`config.mk`:
```
export PLATFORM = asap7
export DESIGN_NAME = lfsr_word_sched
export DESIGN_NICKNAME = d
export VERILOG_FILES = /design/src/rtl/lfsr_pkg.sv /design/src/rtl/lfsr16_core.sv /design/src/rtl/lfsr_word_sched.sv
export SDC_FILE = /design/constraint.sdc
export NUM_CORES = 1
export LEC_CHECK = 0
export BUFFER_PORTS_ARGS = -buffer_cell BUFx4_ASAP7_75t_R
export CORE_ASPECT_RATIO = 1.1
export CORE_MARGIN = 0.75
export CORE_UTILIZATION = 45
export CORNER = WC
export CTS_CLUSTER_DIAMETER = 25
export DETAILED_ROUTE_END_ITERATION = 16
export PLACE_DENSITY = 0.72
export SLEW_MARGIN = 10
export SYNTH_ARGS = -nofsm -noshare
export SYNTH_HDL_FRONTEND = slang
export SYNTH_SLANG_ARGS = --single-unit
```
`constraint.sdc`:
```
# times in ps, capacitances in fF
create_clock -name clock -period 850 [get_ports clock]
set_input_delay 42.5 -clock clock [delete_from_list [all_inputs] [get_ports clock]]
set_output_delay 42.5 -clock clock [all_outputs]
set_load 5 [all_outputs]
```
`src/rtl/lfsr_pkg.sv`:
```
// Shared constants, FSM state type and the LFSR step function for the
// word scheduler and its LFSR core.
package lfsr_pkg;

  localparam int LFSR_W = 16;

  localparam int TAP_A = 16;
  localparam int TAP_B = 15;
  localparam int TAP_C = 13;
  localparam int TAP_D = 4;

  typedef enum logic [1:0] {
    IDLE,
    SHIFT,
    DONE
  } state_t;

  // Fibonacci step: feedback enters at stage 1, stage 16 is the output.
  function automatic logic [LFSR_W:1] lfsr_next(input logic [LFSR_W:1] s);
    logic fb;
    fb = s[TAP_A] ^ s[TAP_B] ^ s[TAP_C] ^ s[TAP_D];
    return {s[LFSR_W-1:1], fb};
  endfunction

endpackage

```
`src/rtl/lfsr16_core.sv`:
```
// 16-bit Fibonacci LFSR that advances only on request; a load takes
// precedence over a step.
module lfsr16_core
  import lfsr_pkg::*;
#(
  parameter logic [LFSR_W:1] SEED = 16'h0001
) (
  input  logic              clock,
  input  logic              clear,
  input  logic              step,
  input  logic              load,
  input  logic [LFSR_W:1]   load_val,
  output logic [LFSR_W:1]   state,
  output logic              out
);

  always_ff @(posedge clock or negedge clear) begin
    if (!clear) begin
      state <= SEED;
    end else if (load) begin
      state <= load_val;
    end else if (step) begin
      state <= lfsr_next(state);
    end
  end

  assign out = state[LFSR_W];

endmodule

```
`src/rtl/lfsr_word_sched.sv`:
```
// Round-robin scheduler that builds WORD_W-bit random words from a shared
// LFSR for two requesters and returns each word tagged with its requester.
module lfsr_word_sched
  import lfsr_pkg::*;
#(
  parameter int              WORD_W = 8,
  parameter logic [LFSR_W-1:0] SEED = 16'h0001
) (
  input  logic              clock,
  input  logic              clear,
  input  logic [1:0]        req,
  input  logic              seed_load,
  input  logic [LFSR_W-1:0] seed_val,
  output logic [1:0]        gnt,
  output logic              busy,
  output logic              rsp_valid,
  output logic              rsp_id,
  output logic [WORD_W-1:0] rsp_word
);

  localparam int CNT_W = $clog2(WORD_W + 1);

  state_t              state;
  state_t              state_next;
  logic [1:0]          pending;
  logic                last;
  logic                winner;
  logic                grant_en;
  logic [CNT_W-1:0]    cnt;
  logic                last_step;
  logic [WORD_W-1:0]   shreg;
  logic [WORD_W-1:0]   shreg_shift;
  logic                lfsr_out;
  logic [LFSR_W:1]     lfsr_state;
  logic [LFSR_W:1]     load_val;

  assign winner      = (pending == 2'b11) ? ~last : pending[1];
  assign last_step   = (cnt == CNT_W'(WORD_W - 1));
  assign shreg_shift = WORD_W'({shreg, lfsr_out});
  assign load_val    = (seed_val == '0) ? SEED : seed_val;
  assign busy        = (state != IDLE);
  assign rsp_valid   = (state == DONE);

  lfsr16_core #(
    .SEED (SEED)
  ) u_core (
    .clock    (clock),
    .clear    (clear),
    .step     (state == SHIFT),
    .load     ((state == IDLE) && seed_load),
    .load_val (load_val),
    .state    (lfsr_state),
    .out      (lfsr_out)
  );

  // A zero seed is always substituted, so the register can never lock up.
  assert property (@(posedge clock) disable iff (!clear) lfsr_state != '0);

  always_ff @(posedge clock or negedge clear) begin
    if (!clear) begin
      state <= IDLE;
    end else begin
      state <= state_next;
    end
  end

  // Seed loading in IDLE pre-empts arbitration for that cycle.
  always_comb begin
    state_next = state;
    gnt        = '0;
    grant_en   = 1'b0;
    case (state)
      IDLE: begin
        if (!seed_load && (pending != 2'b00)) begin
          grant_en    = 1'b1;
          gnt[winner] = 1'b1;
          state_next  = SHIFT;
        end
      end
      SHIFT: begin
        if (last_step) begin
          state_next = DONE;
        end
      end
      DONE: begin
        state_next = IDLE;
      end
      default: begin
        state_next = IDLE;
      end
    endcase
  end

  // A new request wins over the clear caused by its own grant.
  always_ff @(posedge clock or negedge clear) begin
    if (!clear) begin
      pending <= 2'b00;
      last    <= 1'b1;
    end else begin
      pending <= (pending & ~gnt) | req;
      if (grant_en) begin
        last <= winner;
      end
    end
  end

  always_ff @(posedge clock or negedge clear) begin
    if (!clear) begin
      cnt   <= '0;
      shreg <= '0;
    end else if (grant_en) begin
      cnt   <= '0;
      shreg <= '0;
    end else if (state == SHIFT) begin
      cnt   <= cnt + CNT_W'(1);
      shreg <= shreg_shift;
    end
  end

  // Response registers capture the finished word so it survives the next grant.
  always_ff @(posedge clock or negedge clear) begin
    if (!clear) begin
      rsp_word <= '0;
      rsp_id   <= 1'b0;
    end else if ((state == SHIFT) && last_step) begin
      rsp_word <= shreg_shift;
      rsp_id   <= last;
    end
  end

endmodule

```
==> results of run 1 <==
## final timing paths
| path | cells after the start | end | slack, ps | startpoint |
|---|---|---|---|---|
| max | 5 | gnt[1] | 317 | state[1] |
| min | 2 | pending[0] | -3 | clear |
| max reg2reg | 3 | u_core.state[2] | 343 | state[1] |
| min reg2reg | 1 | shreg[2] | 78 | shreg[1] |
| max in group asynchronous | 2 | u_core.state[1] | 761 | clear |
| min in group clock | 4 | pending[0] | 13 | req[0] |
## synth_stat cells (2+ instances only)
library cell,count
DFFASRHQNx1,41
INVx1,30
AO21x1,18
AO32x1,14
NAND2x1,14
OA21x2,11
OAI21x1,9
OR3x1,9
BUFx3,5
AND2x2,4
BUFx2,4
OR4x1,4
XNOR2x2,3
NOR2x1,2
OAI22x1,2
## state kept, by name, summed over array words and instances, names as in the netlist
register,count
u_core.state,16
rsp_word,8
shreg,7
cnt,4
pending,2
state,2
last,1
rsp_id,1
## worst register-to-register path: stages (launching register included)
cell and delay [ps]:
DFFASRHQNx1 185, NAND2x1 143, AND2x2 95, AO221x1 59
## final cells by class
type,instances,share of cell area (%)
Sequential cell,41,43.14
Multi-Input combinational cell,102,29.54
Timing Repair Buffer,37,10.16
Inverter,32,5.342
Tie cell,41,4.978
Tap cell,60,4.856
Clock buffer,6,1.578
Clock inverter,2,0.4047
## where the power goes
part	switching, mW	internal, mW	leakage, nW
Sequential	0.0146	0.0755	97.4
Combinational	0.0527	0.0531	204
Clock	0.0145	0.00942	11.1
## per-stage QoR
step	utilization [%]	worst slack [ps]	hold WS (ps)
5_1_grt	58.42	289.6	0.7767
6_report	58.42	316.6	-2.585
4_1_cts	58.30	315.8	3.512
3_5_place_dp	56.78	352.6	82.33
2_1_floorplan	-	490.2	-0.3424
3_3_place_gp	56.78	361.2	81.80
## routing by layer
layer	up-vias	track usage [%]	wire, um
M1	737	-	-
M2	1059	15.96	186
M3	117	14.60	244
M4	15	2.298	42
M5	0	1.697	11
M6	0	0	0
M7	-	0	0
## repair_timing
item	CTS	global route
hold buffers	3	1
endpoints found under the hold margin	41	1
setup endpoints to repair	0	0
## logic make-up (layout without fill, tap and decap cells)
family	Yosys count	count (layout)
buf+inv	42	77
compound gates	57	57
other cells	1	41
flops	41	41
xor+xnor	4	4
simple gates	41	41
==> results by group, run 1 <==
Layout
  • Most frequent cells in the layout: DFFASRHQNx1 (41), TIEHIx1 (41), BUFx4 (33)
  • Layout cell share with drive strength beyond 1: 27.20%
  • Area Overhead vs Synth: 24.11%
  • Fillers: 331
  • Design area: 36.03 um^2
  • Nets: 281
  • Multi-input logic area: 10.64 um^2
  • Sequential cell area: 15.54 um^2
  • ANT cells: 0
  • Layout Cells excl Fill: 321

STA
  • Count of final max-slew check failures: 0
  • Fin crit period: 533.4 ps
  • Final hold violation count: 2
  • Slew @ Worst Pin: 246.7 ps
  • Final period util: 62.75%
  • Endpoints failing setup: 0
  • Worst hold slack: -2.585 ps
  • Highest Clock Rate: 1.875 GHz
  • Relative slew margins: 22.90%
  • RSZ-0062 raised after global routing: false
  • Clock Skews: 8.625 ps
  • Post-route setup TNS: 0 ps

Synthesis
  • Post-synthesis area per instance: 0.1561 um^2
  • Synth Flop Type: DFFASRHQNx1
  • Netlist cell types: 31
  • Simple-gate share of the synthesized area: 13.41%
  • Largest family of logic cells by synthesized area: compound AO/OA/AOI/OAI gates
  • Register area share after synthesis: 53.54%
  • Post-Synthesis Cells: 186
  • Synth Cell Area: 29.03 um^2
  • Share of the synthesized area in the top cell type: 53.54%
  • Post-synthesis async set-or-reset flop share: 100.0%
  • Count of warnings emitted by yosys: 1
  • Area leader, netlist: DFFASRHQNx1
  • #FFs+latches synth: 41
  • Compound-Gate Fraction of Synth Area: 21.04%
  • Top cells by area, synth: DFFASRHQNx1 (54%), AO32x1 (5.6%), AO21x1 (5.4%)
  • Adder-cell share of the synthesized area: 0%
  • Post-synthesis xor/xnor area fraction: 2.210%

Global routing
  • Pin count of the biggest net entering global routing: 42
  • Grt total ovfl: 0
  • Vias in the first global route: 1864
  • First-pass GRT wire length: 839 um
  • Total track usage: 7.109%

Detailed routing
  • Via count: 1928
  • First drt pass iteration count: 4
  • Post-route DRC violation count: 0
  • DR iter-0 viols: 49
  • Drt total wl: 484 um
  • Drt wl/cell: 1.508 um
  • Avg Vias per Cell: 6.006
  • Final antenna-violating net count: 0

Clock network
  • CTS sink cnt: 41
  • Post-CTS Setup Repair Bufs: 0
  • Total CTS buffers: 5
  • Max Root-Sink Buffers: 2
  • Clk pin slew, worst setup/hold paths: 59 ps
  • Later-pin clock latency in the skew report: 80 ps
  • Post-CTS sizing: 0
  • CTS tree: built
  • Root Buffer: BUFx2
  • H-tree depth: 2

Run status
  • Status: finished, violations left
  • Failing checks: hold timing

Placed design
  • IO buf count: 33
  • Hpwl dp: 346 um
  • Cell Area, Placed: 35.02 um^2
  • Dpl cells: 309
  • GPL Wtd Cong: 0.5061

Flow run
  • Max Cap Viol: 0

Setup path
  • Startpoint types: register
  • Critical Path RT: 808 ps
  • Largest fanout on the critical path: 20
  • CP Capture Type: primary output
  • Buffers & Inverters on Critical Path: 2
  • Critical path class: reg2out
  • CP arrival: 491 ps
  • Worst path max stage delay: 185 ps
  • Critical path's top delay family: flip-flops
  • Crit-path cells: NAND2x2, NOR2x2, NAND2x1, INVx1, BUFx4
  • Critical path's slowest cell: DFFASRHQNx1

Power and ir drop
  • Static Leak: 312.2 nW
  • Peak supply drop: 0.001369 V
  • Cell Pwr Density: 6111 nW/um^2
  • Overall power: 0.2202 mW

Floorplan
  • Die W: 9.157 um
  • Row cnt: 30
  • Die area: 90.86 um^2
  • Initial core utilization: 47.07%
  • DIE HEIGHT: 9.923 um
  • Core ar.: 61.67 um^2
  • Top Ports: 34

Hold path
  • Hold Crit Class: in2async
Power figures use the tool's default switching activity.
==> run 2, diff against run 1 <==
Clock period 850 ps to 535 ps, I/O delays scaled along.
==> run 2 against run 1 <==
The flow now finishes without violations. Global-route usage is 0.11 points higher. Largest cell class unchanged. Die area stayed put. Register-to-register slack worse by 230 ps. Count of clock-buffer cells in the layout stayed put. Highest routed layer unchanged. Setup slack worse by 240 ps. Sequential power is 57% higher.
==> results by group, run 2 (synthesis results as in run 1) <==
Run status
  • Status: complete, no violations

Hold path
  • Hold Crit Class: in2reg

Setup path
  • Critical path's top delay family: simple AND/OR/NAND/NOR gates
  • Critical path's slowest cell: DFFASRHQNx1
  • CP arrival: 432 ps
  • Crit-path cells: NAND2x2, NOR2x2, NAND2x1, INVx1, BUFx4
  • Critical Path RT: 508 ps
  • Buffers & Inverters on Critical Path: 2
  • Startpoint types: register
  • Largest fanout on the critical path: 13
  • Worst path max stage delay: 140 ps
  • CP Capture Type: primary output
  • Critical path class: reg2out

STA
  • Final period util: 85.78%
  • Highest Clock Rate: 2.179 GHz
  • Final hold violation count: 0
  • Post-route setup TNS: 0 ps
  • Slew @ Worst Pin: 125.3 ps
  • Count of final max-slew check failures: 0
  • Worst hold slack: 5.019 ps
  • Relative slew margins: 60.86%
  • Fin crit period: 458.9 ps
  • Endpoints failing setup: 0
  • RSZ-0062 raised after global routing: false
  • Setup ws final: 76.08 ps
  • Clock Skews: 9.917 ps

Layout
  • Biggest regs: u_core.state x16, rsp_word x8, shreg x7
  • Nets: 299
  • Design area: 37.41 um^2
  • Area Overhead vs Synth: 28.88%
  • Max reg flops: 16
  • Layout Cells excl Fill: 339
  • Most frequent cells in the layout: DFFASRHQNx1 (41), TIEHIx1 (41), BUFx4 (33)
  • Layout cell share with drive strength beyond 1: 31.90%
  • Post-layout util: 60.66%
  • Top reg by flops: u_core.state
  • ANT cells: 0
  • Fillers: 327

Floorplan
  • Initial core utilization: 47.07%
  • Top Ports: 34
  • Core ar.: 61.67 um^2
  • Die W: 9.157 um
  • Row cnt: 30
  • Die area: 90.86 um^2
  • DIE HEIGHT: 9.923 um

Placed design
  • GPL Wtd Cong: 0.5026
  • Hpwl dp: 343.8 um
  • Cell Area, Placed: 35.24 um^2
  • IO buf count: 33
  • Dpl cells: 312
  • Dpl ws: 121.4 ps

Clock network
  • Clk pin slew, worst setup/hold paths: 59 ps
  • Max Root-Sink Buffers: 2
  • H-tree depth: 2
  • Post-CTS Setup Repair Bufs: 0
  • Later-pin clock latency in the skew report: 82 ps
  • CTS tree: built
  • Cts hold-fix bufs: 9
  • Root Buffer: BUFx2
  • CTS sink cnt: 41
  • Total CTS buffers: 5

Power and ir drop
  • Peak supply drop: 0.002126 V
  • Internal power: 0.2210 mW
  • Clock share of power: 11.0%
  • Overall power: 0.3526 mW
  • Cell Pwr Density: 9423 nW/um^2
  • Sequential Power Share: 40.4%
  • Switch Pwr: 0.1312 mW
  • Comb power frac: 48.6%
  • Switching Fraction: 37.21%
  • Static Leak: 333.0 nW

Detailed routing
  • Via count: 2011
  • Post-route DRC violation count: 0
  • First drt pass iteration count: 4
  • Final antenna-violating net count: 0
  • Drt total wl: 498 um
  • Drt wl/cell: 1.469 um
  • DR iter-0 viols: 27
  • Avg Vias per Cell: 5.932

Global routing
  • Pin count of the biggest net entering global routing: 40
  • First-pass GRT wire length: 858 um
  • Total track usage: 7.215%
  • Grt total ovfl: 0
  • Vias in the first global route: 1939

Flow run
  • Max Cap Viol: 0
==> run 2: tightest hold or removal path: stages <==
cell and delay, ps:
BUFx4 34, AO32x1 30, AO21x1 26
==> run 2: cell type report <==
cell class,count,area (um^2),area share [%]
flip-flops and latches,41,15.54,41.54
tie cells,41,1.793,4.793
multi-input cells,102,10.64,28.45
inverters,32,1.925,5.144
clock inverters,2,0.1458,0.3897
repair buffers,55,5.045,13.48
clock buffers,6,0.5686,1.520
well taps,60,1.750,4.677
==> run 2: worst paths after layout <==
kind	from	to	slack, ps	depth (start not counted)
worst max register to register	state[1]	rsp_word[0]	111	4
max in group asynchronous	clear	u_core.state[15]	452	5
worst min-delay path	seed_val[12]	u_core.state[13]	5	3
min in group asynchronous	clear	u_core.state[1]	18	5
worst max-delay path	state[0]	gnt[1]	76	5
worst min register to register	shreg[1]	shreg[2]	77	1
==> run 2: per-layer routing <==
layer  wire, um  GRT usage [%]  vias to the layer above
M6            0              0                        0
M2          180          15.83                     1088
M3          252          14.88                      134
M1            -              -                      773
M5           12          2.168                        0
M4           51          2.254                       16
M7            0              0                        -
==> run 2: power groups by stage <==
| stage | registers, mW | clock network [mW] | logic (mW) |
|---|---|---|---|
| 2_1_floorplan | 0.141 | 0 | 0.142 |
| 3_3_place_gp | 0.144 | 0 | 0.169 |
| 3_5_place_dp | 0.145 | 0 | 0.170 |
| 4_1_cts | 0.143 | 0.0395 | 0.171 |
| 5_1_grt | 0.145 | 0.0416 | 0.181 |
| 6_report | 0.142 | 0.0387 | 0.171 |
